## src/rtl/ppi_pkg.sv

```systemverilog
// rtl/ppi_pkg.sv - shared types and constants for the 8255 PPI bus master
// Purpose: bus-cycle state encoding, PPI register addresses, control-word
// field positions and a helper that maps a bus phase to its length.
// Ports: none (package).
package ppi_pkg;

    typedef enum logic [1:0] {
        ST_IDLE   = 2'd0,
        ST_SETUP  = 2'd1,
        ST_STROBE = 2'd2,
        ST_HOLD   = 2'd3
    } state_t;

    localparam logic [1:0] PPI_ADDR_PA   = 2'd0;
    localparam logic [1:0] PPI_ADDR_PB   = 2'd1;
    localparam logic [1:0] PPI_ADDR_PC   = 2'd2;
    localparam logic [1:0] PPI_ADDR_CTRL = 2'd3;

    // Control word: bit 7 selects mode-set (1) or bit set/reset (0).
    localparam int CW_MODE_SET_BIT = 7;
    localparam int CW_BSR_SEL_MSB  = 3;
    localparam int CW_BSR_SEL_LSB  = 1;
    localparam int CW_BSR_SET_BIT  = 0;

    // Mode-set I/O direction bits (1 = input).
    localparam int DIR_PA_BIT       = 4;
    localparam int DIR_PC_UPPER_BIT = 3;
    localparam int DIR_PB_BIT       = 1;
    localparam int DIR_PC_LOWER_BIT = 0;

    // Length in cycles of the phase being entered; IDLE has no length.
    function automatic logic [3:0] phase_len(input state_t s, input int su,
                                             input int pu, input int ho);
        case (s)
            ST_SETUP:  phase_len = 4'(su);
            ST_STROBE: phase_len = 4'(pu);
            ST_HOLD:   phase_len = 4'(ho);
            default:   phase_len = 4'd0;
        endcase
    endfunction

endpackage

```

## src/rtl/ppi_bus_timer.sv

```systemverilog
// rtl/ppi_bus_timer.sv - loadable 4-bit phase down-counter
// Purpose: counts the cycles spent in one bus phase.
// Ports: clk/rst (async active-high), load + load_val reload the count,
//        tc is high while the count is at its last cycle (1, or 0 when idle).
module ppi_bus_timer (
    input  logic       clk,
    input  logic       rst,
    input  logic       load,
    input  logic [3:0] load_val,
    output logic       tc
);

    logic [3:0] cnt;

    always_ff @(posedge clk or posedge rst) begin
        if (rst) begin
            cnt <= 4'd0;
        end else if (load) begin
            cnt <= load_val;
        end else if (cnt > 4'd1) begin
            cnt <= cnt - 4'd1;
        end
    end

    assign tc = (cnt <= 4'd1);

endmodule

```

## src/rtl/ppi_bus_master.sv

```systemverilog
// rtl/ppi_bus_master.sv - valid/ready to 8255 PPI CPU-side bus initiator
// Purpose: runs one SETUP/STROBE/HOLD bus cycle per accepted request.
// Ports: CLK, RESET (async active-high); req_valid/req_ready/req_write/
//        req_addr/req_wdata request side; done pulse + rsp_rdata response;
//        CS/RD/WR/A/D_out/D_oe/D_in PPI pins. All outputs except req_ready
//        are registered.
module ppi_bus_master
    import ppi_pkg::*;
#(
    parameter int SETUP_CYC = 1,
    parameter int PULSE_CYC = 2,
    parameter int HOLD_CYC  = 1
) (
    input  logic       CLK,
    input  logic       RESET,
    input  logic       req_valid,
    output logic       req_ready,
    input  logic       req_write,
    input  logic [1:0] req_addr,
    input  logic [7:0] req_wdata,
    output logic       done,
    output logic [7:0] rsp_rdata,
    output logic       CS,
    output logic       RD,
    output logic       WR,
    output logic [1:0] A,
    output logic [7:0] D_out,
    output logic       D_oe,
    input  logic [7:0] D_in
);

    state_t state, next_state;
    logic   accept;
    logic   tc;
    logic   wr_lat;
    logic   cur_write;
    logic   cs_nx, rd_nx, wr_nx, oe_nx, done_nx, cap_nx;

    assign req_ready = (state == ST_IDLE) && !RESET;
    assign accept    = req_valid && req_ready;

    // Reload on every state change so each phase gets its full length.
    ppi_bus_timer u_timer (
        .clk      (CLK),
        .rst      (RESET),
        .load     (next_state != state),
        .load_val (phase_len(next_state, SETUP_CYC, PULSE_CYC, HOLD_CYC)),
        .tc       (tc)
    );

    always_ff @(posedge CLK or posedge RESET) begin
        if (RESET) begin
            state <= ST_IDLE;
        end else begin
            state <= next_state;
        end
    end

    always_comb begin
        next_state = state;
        case (state)
            ST_IDLE:   if (accept) next_state = (SETUP_CYC != 0) ? ST_SETUP : ST_STROBE;
            ST_SETUP:  if (tc) next_state = ST_STROBE;
            ST_STROBE: if (tc) next_state = (HOLD_CYC != 0) ? ST_HOLD : ST_IDLE;
            ST_HOLD:   if (tc) next_state = ST_IDLE;
            default:   next_state = ST_IDLE;
        endcase
    end

    // Pin values are derived from the state being entered so they change
    // on the same edge as the state itself.
    always_comb begin
        cur_write = accept ? req_write : wr_lat;
        cs_nx     = (next_state == ST_IDLE);
        wr_nx     = !((next_state == ST_STROBE) && cur_write);
        rd_nx     = !((next_state == ST_STROBE) && !cur_write);
        oe_nx     = (next_state != ST_IDLE) && cur_write;
        done_nx   = (state != ST_IDLE) && (next_state == ST_IDLE);
        // Capture on the edge that ends the last strobe cycle, RD still low.
        cap_nx    = (state == ST_STROBE) && tc && !wr_lat;
    end

    always_ff @(posedge CLK or posedge RESET) begin
        if (RESET) begin
            CS        <= 1'b1;
            RD        <= 1'b1;
            WR        <= 1'b1;
            D_oe      <= 1'b0;
            done      <= 1'b0;
            A         <= 2'd0;
            D_out     <= 8'd0;
            rsp_rdata <= 8'd0;
            wr_lat    <= 1'b0;
        end else begin
            CS   <= cs_nx;
            RD   <= rd_nx;
            WR   <= wr_nx;
            D_oe <= oe_nx;
            done <= done_nx;
            // A and D_out move only at acceptance, so they hold while idle.
            if (accept) begin
                A      <= req_addr;
                D_out  <= req_wdata;
                wr_lat <= req_write;
            end
            if (cap_nx) begin
                rsp_rdata <= D_in;
            end
        end
    end

endmodule

```

## config.mk

```make
export PLATFORM = asap7
export DESIGN_NAME = ppi_bus_master
export DESIGN_NICKNAME = d
export VERILOG_FILES = /design/src/rtl/ppi_pkg.sv /design/src/rtl/ppi_bus_timer.sv /design/src/rtl/ppi_bus_master.sv
export SDC_FILE = /design/constraint.sdc
export NUM_CORES = 1
export LEC_CHECK = 0
export BUFFER_PORTS_ARGS = -buffer_cell BUFx2_ASAP7_75t_R
export CORE_MARGIN = 1
export CORE_UTILIZATION = 25
export CORNER = TC
export DETAILED_ROUTE_END_ITERATION = 16
export SLEW_MARGIN = 20
export SYNTH_ARGS = -nofsm -noshare
export SYNTH_HDL_FRONTEND = slang
export SYNTH_SLANG_ARGS = --single-unit
```

## constraint.sdc

```tcl
# times in ps, capacitances in fF
create_clock -name CLK -period 510 [get_ports CLK]
set_clock_uncertainty 15 [all_clocks]
set_input_delay 0 -clock CLK [delete_from_list [all_inputs] [get_ports CLK]]
set_output_delay 0 -clock CLK [all_outputs]
set_load 1 [all_outputs]
```

After elaboration in Yosys (flattened, before gate mapping). Cells that the tools add are included. W data, S select, Z words.

Add/subtract/negate cells: 1. Magnitude comparators: 2. Equality and inequality tests: 7. Mux-type cells: 9. Reductions and logical operators: 19.

Operators by type and width (number): $eq A2 B2 Y1 const B (4); $logic_and A1 B1 Y1 (8); $mux W2 (4); $mux W4 (2); $pmux W2 S4 (1); $reduce_bool A2 Y1 (3); $logic_not A1 Y1 (5); $eq A2 B1 Y1 const B (2); $gt A4 B1 Y1 const B (1); $le A4 B1 Y1 const B (1); $logic_not A2 Y1 (2); $pmux W2 S2 (1); $sub A4 B1 Y4 const B (1); $ne A2 B2 Y1 (1); $reduce_or A2 Y1 (1); $mux W1 (1).

Flip-flop bits (word level): 30. Bits of input ports: 22. Output and inout port bits: 24. Logic and storage cells: 49.

Longest topological paths before layout. Gate-level depths: netlist (run 1).

Word-level depth: 9. Mapped depth: 7. Depth with buffers taken out: 4.

Modules after synthesis. Synthesis (run 1) repeated with hierarchy kept, for this count alone.

Cells, all modules: 159. Area total of the unflattened synthesis: 22.847 um^2.

Modules (own cells, without submodules): ppi_bus_master (times used 1, cells an instance 134, area an instance 19.216 um^2, seq. area each 9.856 um^2); ppi_bus_timer (times used 1, cells an instance 25, area an instance 3.630 um^2, seq. area each 1.516 um^2).

Worst setup path before layout (run 1). No wires, ideal clock.

Path kind: input -> register. Start: in RESET. End: reg D_oe. Library setup time: 19.8 ps. Data arrival time: 226.9 ps. Data required time: 475.2 ps. Path slack: 248.3 ps. Stages: 5. Buffers on the path: 1. Cell sequence: INVx1 -> AND5x1 -> AO21x1 -> BUFx6f -> AND3x2.

Elaborated cells on any way between the ends: 8. Classes of those cells: 3 x mux; 5 x reduce/logical.

RTL lines: from (decl) (RTL line ppi_bus_master.sv:15) `input logic RESET,`; $logic_not A1 Y1 (no source line); $logic_and A1 B1 Y1 (RTL line ppi_bus_master.sv:39) `assign req_ready = (state == ST_IDLE) && !RESET;`; $logic_and A1 B1 Y1 (RTL line ppi_bus_master.sv:40) `assign accept = req_valid && req_ready;`; $mux W1; via cur_write (RTL line ppi_bus_master.sv:36) `logic cur_write;`; $logic_and A1 B1 Y1 (RTL line ppi_bus_master.sv:77) `oe_nx = (next_state != ST_IDLE) && cur_write;`; via oe_nx (RTL line ppi_bus_master.sv:37) `logic cs_nx, rd_nx, wr_nx, oe_nx, done_nx, cap_nx;`; to (signal assigned) (RTL line ppi_bus_master.sv:98) `D_oe <= oe_nx;`; to (decl) (RTL line ppi_bus_master.sv:28) `output logic D_oe,`.

The timed path passes the listed nets, and every way through them passes these cells. A chain may end at the register's enable or synchronous reset.

Final worst setup path (run 1).
Start: reg u_timer.cnt[1]. End: reg rsp_rdata[1].

Word-level cells in the longest chain between the ends: 3.

RTL lines: from (decl) (RTL line ppi_bus_timer.sv:13) `logic [3:0] cnt;`; from (signal assigned) (RTL line ppi_bus_timer.sv:19) `cnt <= load_val;`; from (signal assigned) (RTL line ppi_bus_timer.sv:21) `cnt <= cnt - 4'd1;`; $le A4 B1 Y1 (RTL line ppi_bus_timer.sv:25) `assign tc = (cnt <= 4'd1);`; $logic_and A1 B1 Y1 (2 in series) (RTL line ppi_bus_master.sv:80) `cap_nx = (state == ST_STROBE) && tc && !wr_lat;`; to (signal assigned) (RTL line ppi_bus_master.sv:107) `rsp_rdata <= D_in;`; to (decl) (RTL line ppi_bus_master.sv:22) `output logic [7:0] rsp_rdata,`.

No other way between the ends.

==> results.txt, run 1 <==
The flow ran to the end, and the final reports show no timing, DRC or antenna violations. Counting tap cells, the placed design contains a total of 272 instances. The logs give 32 for the maximum number of pins on one net before global-route repair and 343 for the non-filler instance count after layout.

The remaining global-route overflow is 0, and the distinct cell type count after synthesis is 25. The first global-routing pass estimated 673 microns of wire. The switching part of the total power was 0.324. Based on the critical path, the design can be clocked at up to 3190 MHz. The leading cell type in the layout, fill and taps excluded was BUFx2_ASAP7_75t_R. In this run the standard cell core region covers 80.8 sq um. For the final-report hold violation count, the log shows 0. The count of final setup violators is 0, and the final routed wirelength across all metal layers is 376 microns. The tree is rooted in a BUFx2_ASAP7_75t_R. The run gives 0.0426 as the overall routing resource usage. The initial core utilization was 0.258; the max-capacitance violation count was 0. The horizontal die dimension was 11.1 microns.

The warning count from the yosys run was 1. The post-detailed-placement cell area was 26.3 sq um. The logs give 0.577 for the tightest slew margin relative to the limit and 2 for the worst-case clock buffer depth.

Once detailed placement completed, the half-perimeter wirelength came to 261 microns. The final core utilization was 0.394; the total area of sequential cells was 11.4 sq um. The share of post-route cells with drive strength above 1 was 0.527; the count of port buffers added during placement was 45. After detailed routing, the number of remaining DRC violations is 0. The post-detailed-route count of antenna-violating nets is 0, and the part of the Yosys area used for sequential elements is 0.545. Once the clock tree was built, the setup fixing pass inserted 0 buffers. Power comes to 0.376 mW. The max-slew violation count was 0; the area enclosed by the die boundary was 124 sq um.

Synthesis-to-finish area growth: 52.5%. Data arrives at the worst endpoint at 333 ps. In this run the count of I/O pins placed on the die edge is 46. Setup repair after global routing left no endpoint under its margin. Dividing the detail-routed via count by the number of cells gives 4.66. The congestion estimate from routability-driven global placement came to 0.517.

The ratio of final minimum period to clock period works out to 0.614. Gates resized during post-CTS repair numbered 0. In this run, synthesis produced a sequential element count of 30. The via total after detailed routing was 1,597. Walking the worst path, the cells encountered are NAND3x2 > OR4x1 > NAND2x1 > OA21x2 > BUFx2. Averaged over all synthesized cells, the footprint is 0.151 sq um.

The setup slack of the critical path after layout is 197 ps, and the worst voltage drop across the vdd grid is 1.99 mV. The kind of critical path is reg -> reg. In this run the cell area of the synthesized design comes to 20.9 sq um. The tools report the worst setup timing slack at the placement stage as 217 ps. The internal portion of total power was 0.254 mW. The classification of the worst-slack hold path is in -> reg. Leaving out fill and tap cells, the most frequent cells in the layout are BUFx2_ASAP7_75t_R (113), INVx1_ASAP7_75t_R (32), DFFASRHQNx1_ASAP7_75t_R (30), TIEHIx1_ASAP7_75t_R (30). For the power share of the clock group, the log shows 0.141.

The tools report the post-route worst hold slack as 3.32 ps. Number of hold-repair buffers added at the cts stage: 63. The tools report the combinational share of power as 0.481. In this run the power density over the cells is 11,800 nW/um^2.

The number of H-tree levels is 2, and the endpoint required time on the critical path is 529 ps. Summing all multi-input logic gate instances after layout gives 6.87 sq um. For the clock latency reported for the late side of the worst-skew pair, the log shows 50 ps. Once layout is done, the placed cells without fillers occupy 31.8 sq um. The floorplan has 33 rows. The sequential fraction of design power came out at 0.378. The logs give 138 for the instance count of the mapped netlist and 1,663 for the number of global-route vias before repair.

STA classifies the critical path endpoint as a flip-flop. The static leakage was 21.3 nW. The filler cells instantiated in the layout total 420.

Of all nets on the critical path, the largest fanout is 16. TritonCTS created 5 clock buffers. The total negative slack came out at 0 ps.

The stage delay of the slowest cell on the critical path is 91 ps, and the number of antenna cells inserted is 0. After detailed routing, the average wire length per cell comes to 1.10 microns. The die height came out at 11.1 microns. Clock slew seen by the registers of the worst setup and hold paths: 29 ps.

The CTS sink count is 30. The worst setup path is launched from a flip-flop. The slowest cell on the critical path was OR4x1_ASAP7_75t_R. For the net count of the finished layout, the log shows 298.

At the pin with the least slew margin, the transition time is 135 ps. TritonCTS built the clock tree. The net switching component of the power is 0.122 mW, and the violation count after the first detailed-route iteration is 24. After layout, the minimum clock period comes to 313 ps. Before antenna repair, the detailed router went through 2 iterations.
==> kinds of logic after synthesis <==
family	share of synthesized area
simple gates	0.181
xor+xnor	0.0154
flops	0.545
other cells	0.00210
compound gates	0.133
buf+inv	0.124
==> routing by layer <==
metal	track usage	wire (microns)	up-vias
M5	0.0234	25	0
M4	0.0245	36	29
M3	0.0869	183	66
M1	-	-	663
M6	0	0	0
M2	0.0744	131	839
M7	0	0	-
==> sequential cells by signal, summed over array words and instances, names as in the netlist <==
signal,flops
rsp_rdata,8
CS,1
A,2
WR,1
D_oe,1
u_timer.cnt,4
wr_lat,1
RD,1
D_out,8
state,2
done,1
==> layout make-up <==
type                       instances  share of cell area
clock buffer                       8              0.0280
inverter                          32              0.0440
multi-input combinational         67               0.216
sequential                        30               0.357
tap                               66              0.0605
tie                               30              0.0412
timing repair buffer             110               0.253
==> critical path, delay by kind of cell (launching register included) <==
kind / cells / cell delay (ps)
AO/OA/AOI/OAI: 1 / 25
buffers and inverters: 1 / 18
flip-flops: 1 / 90
AND/OR/NAND/NOR: 3 / 146
==> synth_stat cells <==
cell type / number / area share
BUFx2_ASAP7_75t_R: 1 / 0.0035
AND3x1_ASAP7_75t_R: 4 / 0.017
AND5x1_ASAP7_75t_R: 2 / 0.011
OR4x1_ASAP7_75t_R: 1 / 0.0049
BUFx6f_ASAP7_75t_R: 5 / 0.035
TIEHIx1_ASAP7_75t_R: 1 / 0.0021
OR3x1_ASAP7_75t_R: 2 / 0.0084
AND3x2_ASAP7_75t_R: 1 / 0.0049
INVx1_ASAP7_75t_R: 32 / 0.067
NOR2x1_ASAP7_75t_R: 3 / 0.013
NAND2x2_ASAP7_75t_R: 1 / 0.0070
OA21x2_ASAP7_75t_R: 20 / 0.098
NAND3x2_ASAP7_75t_R: 1 / 0.014
BUFx4f_ASAP7_75t_R: 1 / 0.0056
OR2x2_ASAP7_75t_R: 1 / 0.0042
OAI21x1_ASAP7_75t_R: 2 / 0.011
OR2x6_ASAP7_75t_R: 1 / 0.0084
NAND2x1_ASAP7_75t_R: 20 / 0.084
BUFx12f_ASAP7_75t_R: 1 / 0.013
DFFASRHQNx1_ASAP7_75t_R: 30 / 0.55
AND4x1_ASAP7_75t_R: 1 / 0.0049
XNOR2x2_ASAP7_75t_R: 2 / 0.015
AOI21x1_ASAP7_75t_R: 1 / 0.0056
OA211x2_ASAP7_75t_R: 1 / 0.0056
AO21x1_ASAP7_75t_R: 3 / 0.013
==> power by group through the flow <==
stage	combinational (mW)	clock [mW]	sequential (mW)
floorplan	0.135	0	0.137
global placement	0.148	0	0.145
detailed placement	0.149	0	0.145
CTS	0.182	0.0548	0.142
global route	0.190	0.0566	0.145
finish	0.181	0.0530	0.142
==> final timing paths <==
check                          startpoint           end  slack (ps)  cells past startpoint
setup / recovery           u_timer.cnt[1]  rsp_rdata[1]         197                      5
hold / removal                    D_in[6]  rsp_rdata[6]           3                      5
setup reg to reg           u_timer.cnt[1]  rsp_rdata[1]         197                      5
hold reg to reg                    wr_lat        wr_lat          67                      2
max in group asynchronous           RESET            WR         419                      5
min in group asynchronous           RESET          done           4                      5
Power figures use the tool's default switching activity.
==> run 2, diff against run 1 <==
- clock period: 510 -> 319 ps (I/O delays scaled with it)
==> run 2 against run 1 <==
Final cell count stayed put; fmax is 9.6% higher; cell area is 0.83% lower; critical path depth is 1 higher; worst setup slack worse by 160 ps; first-iteration DRC count is 38% lower; die area stayed put; sequential power is 55% higher; via count is 2.1% lower; sequential share of layout area is 0.30 points higher; global-route usage is 0.35 points lower; clock power is 5.7% higher.
==> results.txt, run 2 (synthesis results as in run 1) <==
Global routing usage on M2: 0.0725. The slew at the pin closest to its max-slew limit came out at 101 ps. The run finished with clean final reports. The first global-routing pass estimated 628 microns of wire. The achievable clock frequency came out at 3500 MHz. Hold timing on the final database bottoms out at a slack of 4.26 ps.

After filler insertion, the fill cell instance count of the layout stands at 430. The violation count after the first detailed-route iteration was 15; the number of detailed-route iterations in the first pass was 3. The logs give 0.258 for the initial core utilization and 0 for the number of antenna cells inserted. The final critical-path required period is 286 ps. The number of hold-repair buffers added at the cts stage is 61. The static leakage is 21.0 nW. In the final layout, the registers with the most flip-flops are D_out (8), rsp_rdata (8), u_timer.cnt (4). The HPWL after detailed placement is 256 microns, and the number of global-route vias before repair is 1,576.

The M4 usage is 0.0258, and the post-detailed-placement cell area is 26.6 sq um. The global-route layer with the greatest usage is M3. The detailed-route DRC error count is 0. The clock root buffer was BUFx2_ASAP7_75t_R. The post-detailed-route count of antenna-violating nets is 0, and the area enclosed by the die boundary is 124 sq um. The share of post-route cells with drive strength above 1 is 0.527, and the CTS sink count is 30. The ratio of final minimum period to clock period was 0.896.

The run gives 2.71 mV as the worst voltage drop across the vdd grid. STA classifies the critical path endpoint as a flip-flop. Cell internal power was estimated by the tool at 0.387 mW. Dividing the detail-routed wire length by the instance count gives 1.07 microns. The tool flagged a number of max-cap violations equal to 0. In this run the deepest clock path goes through 2 buffers. The overall routing resource usage is 0.0391. Leaving out fill and tap cells, the most frequent cell in the layout is BUFx2_ASAP7_75t_R.

For this design, the slowest cell found on the critical path is DFFASRHQNx1_ASAP7_75t_R. The tools report the CTS buffer count as 5. The finished cells cover 31.6 sq um. In this run the critical register-to-register path is launched from u_timer.cnt[1].

Entering global routing, the biggest net connects 32 pins. The classification of the worst-slack hold path was in -> reg. The final-report hold violation count was 0. The worst path buffer plus inverter count was 2; the net switching component of the power was 0.193 mW. Routability-driven placement finished with a final weighted congestion of 0.514. The total negative slack is 0 ps. The critical path goes through NAND3x2 > OR4x1 > BUFx3 > NAND2x1 > OA21x2 > BUFx2. The die is 11.1 microns wide. Setup violations remaining at the end of the flow were counted as 0.

The remaining global-route overflow was 0. The clock latency reported for the late side of the worst-skew pair is 48 ps, and the power share of the clock group is 0.097. The combinational share of power was 0.523; the max-slew violation count was 0. Startpoint class of the critical path: a flip-flop. The final layout contains 299 nets.

In this run the number of H-tree levels came out at 2. The stage delay of the slowest cell on the critical path was 89 ps; the power density normalized to cell area was 18,400 nW/um^2. The endpoint required time on the critical path is 336 ps. Leaving out fill and tap cells, the most frequent cells in the layout are BUFx2_ASAP7_75t_R (113), INVx1_ASAP7_75t_R (32), DFFASRHQNx1_ASAP7_75t_R (30), TIEHIx1_ASAP7_75t_R (30). The M3 usage is 0.0762, and the die height is 11.1 microns. The number of setup buffers added after CTS is 0. Gates resized during post-CTS repair numbered 0. Clock-pin slew was measured on the worst setup and hold paths at 26 ps.

Input and output buffers added on the ports amount to 45. The critical path launch point is u_timer.cnt[1]. TritonCTS built the clock tree.

Setup repair after global routing left no endpoint under its margin. 46 I/O pins were placed. After detailed routing, the total wire length is 368 microns. Prior to clock tree synthesis, the placed netlist has a worst setup slack of 58.1 ps.

The tools report the core box area as 80.8 sq um. The startpoint identified for the worst hold timing path is req_valid. After layout, the worst setup slack is 33.1 ps. The gate family responsible for the most delay along the worst path is simple AND/OR/NAND/NOR gates. Tightest slew margin relative to the limit: 0.685. The number of placement rows was 33. The kind of critical path is reg -> reg. The switching part of the total power is 0.333. Relative to the synthesized area, the layout overhead comes to 51.2%.

Along the worst path, the maximum fanout reaches 16. At the worst endpoint, the arrival time is 303 ps. The sequential fraction of design power is 0.380, and the final core utilization is 0.390. Using the TritonRoute via totals, the vias-per-cell ratio works out to 4.56. Via total after detailed routing: 1,564.
[run 2: cell types whose count changed in the layout (fill, tap and decap cells not counted)]
cell | previous run | this run
BUFx3_ASAP7_75t_R | 2 | 5
BUFx8_ASAP7_75t_R | 3 | 0
[run 2: path summary, 6_finish.rpt]
| kind | to | slack (ps) | depth (start not counted) |
|---|---|---|---|
| max | rsp_rdata[0] | 33 | 6 |
| min | state[0] | 4 | 5 |
| max reg2reg | rsp_rdata[0] | 33 | 6 |
| min reg2reg | wr_lat | 66 | 2 |
| max in group asynchronous | WR | 225 | 5 |
| min in group asynchronous | state[0] | 5 | 5 |
[run 2: layer usage]
| layer | share of wire | wire (microns) | vias up |
|---|---|---|---|
| M7 | 0 | 0 | - |
| M6 | 0 | 0 | 0 |
| M5 | 0.052 | 19 | 0 |
| M4 | 0.11 | 41 | 27 |
| M3 | 0.48 | 178 | 71 |
| M2 | 0.35 | 128 | 802 |
| M1 | - | - | 664 |
[run 2: worst min-delay path, delay by kind of cell]
family | cells | cell delay [ps]
AO/OA/AOI/OAI | 1 | 13
buffers and inverters | 3 | 42
AND/OR/NAND/NOR | 1 | 29
[run 2: cell type report]
type	instances	area (sq um)	share of cell area
timing repair buffer	111	8.16	0.259
tap	66	1.92	0.0610
sequential	30	11.4	0.360
inverter	32	1.40	0.0444
clock buffer	7	0.510	0.0162
multi-input combinational	67	6.87	0.218
tie	30	1.31	0.0416
[run 2: power groups by stage]
stage | clock network (mW) | registers, mW | logic (mW)
6_report | 0.0560 | 0.220 | 0.303
5_1_grt | 0.0616 | 0.224 | 0.320
4_1_cts | 0.0585 | 0.221 | 0.305
3_5_place_dp | 0 | 0.225 | 0.253
3_3_place_gp | 0 | 0.224 | 0.251
2_1_floorplan | 0 | 0.218 | 0.216
[run 2: metrics by stage]
stage          power (mW)  cells
6_report            0.580    343
3_5_place_dp        0.477    275
3_3_place_gp        0.476    275
2_1_floorplan       0.434    167
4_1_cts             0.585    343
5_1_grt             0.606    343
==> run 3, diff against run 2 <==
==> constraint.sdc (replaced) <==
# times in ps, capacitances in fF
create_clock -name CLK -period 319 [get_ports CLK]
set_clock_uncertainty 15 [all_clocks]
set_input_delay 63.8 -clock CLK [delete_from_list [all_inputs] [get_ports CLK]]
set_output_delay 63.8 -clock CLK [all_outputs]
set_load 1 [all_outputs]
==> run 3 against run 2 <==
Register-to-register slack better by 17 ps; power fell by 4.8%; fmax increased by 6.2%; worst setup slack better by 17 ps; cell area shrank 13%; sequential power about the same; worst hold slack better by 11 ps; flip-flop and latch count is the same; critical path depth is 1 lower; final cell count shrank 17%; wire length is 6.3% lower; largest power group unchanged.
==> results.txt, run 3 (synthesis results as in run 1) <==
At the worst endpoint, the required time is 337 ps. The critical path is of the reg -> reg type. 46 I/O pins were placed.

The logs give 14 for the violation count after the first detailed-route iteration and 345 microns for the final routed wirelength across all metal layers. Detailed placement ended at an HPWL of 266 microns. OpenSTA, run right after detailed placement, puts the worst setup slack at 57.9 ps.

The horizontal die dimension came out at 11.1 microns. TritonCTS built the clock tree. CTS placed an instance of BUFx2_ASAP7_75t_R at the clock tree root.

The number of hold buffers added after CTS was 0. After detailed routing, the M4 layer carries 36 microns of wire. The core box area was 80.8 sq um. After detailed routing, the average wire length per cell comes to 1.21 microns. Measured in cells, the most critical reg-to-reg path has a length of 5.

The area growth from synthesis to layout is 31.9%. Derived from the worst setup path, the maximum achievable clock frequency is 3710 MHz. In this run the vertical extent of the chip is 11.1 microns. In the detailed route, the total length drawn on M3 is 155 microns. The ratio of final minimum period to clock period is 0.844. The CTS sink count came out at 30. In the layout the commonest cells are BUFx2_ASAP7_75t_R (51), INVx1_ASAP7_75t_R (31), DFFASRHQNx1_ASAP7_75t_R (30), TIEHIx1_ASAP7_75t_R (30).

The number of global-route vias before repair is 1,310. Setup violations remaining at the end of the flow were counted as 0. The worst hold path belongs to the class in -> reg. The run gives 0 as the max-slew violation count. Routability-driven placement finished with a final weighted congestion of 0.529. The routed layout has 1,352 vias. After global routing the overflow that remains totals 0. Once routing completed, OpenROAD measured the worst setup slack at 49.8 ps. Port buffering added 45 buffers. The logs give 0 for the final-report hold violation count and 287 ps for the arrival time at the worst endpoint. For the tightest slew margin relative to the limit, the log shows 0.707. The logs give 0.258 for the initial core utilization and 0 ps for the total negative slack. Subtracting the final worst setup slack from the clock period gives 269 ps. The number of H-tree levels is 2.

Overall routing resource usage: 0.0364. The logs give 17.3 nW for the static leakage and 3.29 mV for the worst voltage drop across the vdd grid. The flow ran to the end, and the final reports show no timing, DRC or antenna violations.

Share of post-route cells with drive strength above 1: 0.404. The largest registers in the layout are D_out (8), rsp_rdata (8), u_timer.cnt (4). No sink is reached through more buffers than the 2 on the longest clock path. The post-route worst hold slack was 15.7 ps. Setup repair after global routing left no endpoint under its margin. For this design the ratio of total power to cell area is 20,100 nW/um^2. The detailed-route DRC error count is 0. Once detail routing completed, the nets flagged for antenna violations numbered 0. The post-detailed-route via-to-cell ratio works out to 4.76.

Summing internal, switching and leakage power gives 0.552 mW. At the pin with the least slew margin, the transition time is 93.7 ps. In the final routing, the length of wire on M2 measures 133 microns.

The highest layer touched by signal routing is M5. The clock slew seen by the registers of the worst setup and hold paths came out at 30 ps. The tools report the endpoint type of the worst setup path as a flip-flop. The run gives 0 as the number of antenna cells inserted.

Startpoint class of the critical path: a flip-flop. Buffers added to address setup during post-CTS repair amount to 0. Following the worst setup path forward leads to its endpoint at rsp_rdata[5]. The endpoint identified for the worst register-to-register timing path is rsp_rdata[5]. For the reg-to-reg setup timing slack, the log shows 50 ps. Leaving out fill and tap cells, the most frequent cell in the layout is BUFx2_ASAP7_75t_R. The critical path launch point is u_timer.cnt[1]. Entering global routing, the biggest net connects 32 pins. The startpoint identified for the worst register-to-register timing path is u_timer.cnt[1]. In this run the worst path has a maximum fanout of 16.

The floorplan has 33 rows. The later pin in the worst-skew pair is clocked with a latency of 50 ps. The number of detailed-route iterations in the first pass was 2; the net count of the finished layout was 239. The count of cells resized by post-cts repair is 0, and the max-capacitance violation count is 0.

The floorplan step defined a die boundary enclosing 124 sq um. Clock tree synthesis inserted a total of 5 buffers. The first global-routing pass estimated 568 microns of wire.
[run 3: cell count changes in the layout (fill, tap and decap cells not counted)]
| cell | previous run | this run |
|---|---|---|
| BUFx2_ASAP7_75t_R | 113 | 51 |
| BUFx10_ASAP7_75t_R | 0 | 1 |
| BUFx3_ASAP7_75t_R | 5 | 6 |
| BUFx8_ASAP7_75t_R | 0 | 1 |
| INVx1_ASAP7_75t_R | 32 | 31 |
| INVx2_ASAP7_75t_R | 0 | 1 |
[run 3: worst max-delay path: stages (launching register included)]
cell and delay (ps):
DFFASRHQNx1_ASAP7_75t_R 90, NAND3x2_ASAP7_75t_R 28, OR4x1_ASAP7_75t_R 42, BUFx3_ASAP7_75t_R 34, NAND2x1_ASAP7_75t_R 17, OA21x2_ASAP7_75t_R 23
[run 3: worst min-delay path by stage]
stage                  from           end  slack [ps]  depth (start not counted)
6_report        req_addr[1]          A[1]          16                          2
3_5_place_dp           A[0]          A[0]          56                          2
2_1_floorplan  rsp_rdata[0]  rsp_rdata[0]          53                          2
3_3_place_gp           A[0]          A[0]          56                          2
5_1_grt        req_wdata[6]      D_out[6]          10                          2
4_1_cts         req_addr[1]          A[1]          14                          2
[run 3: report_power, final]
part	internal, mW	leakage [nW]	switching (mW)
Combinational	0.143	10.9	0.109
Sequential	0.182	5.45	0.0380
Clock	0.0424	0.955	0.0372
Total	0.368	17.3	0.184
[run 3: layout make-up]
cell class / instances / area, sq um
Fill cell: 423 / 53.3
Multi-Input combinational cell: 67 / 6.87
Timing Repair Buffer: 51 / 3.81
Tap cell: 66 / 1.92
Clock buffer: 8 / 0.816
Sequential cell: 30 / 11.4
Tie cell: 30 / 1.31
Inverter: 32 / 1.41
[run 3: routing by layer]
layer,global-route usage,vias to the layer above
M4,0.0251,25
M3,0.0644,61
M5,0.0187,0
M7,0,-
M6,0,0
M1,-,545
M2,0.0729,721
[run 3: metrics by stage]
step,instances,cell area (sq um),util
2_1_floorplan,167,22.1,-
3_3_place_gp,276,26.7,0.330
3_5_place_dp,276,26.7,0.330
4_1_cts,284,27.5,0.340
5_1_grt,284,27.5,0.340
6_report,284,27.5,0.340
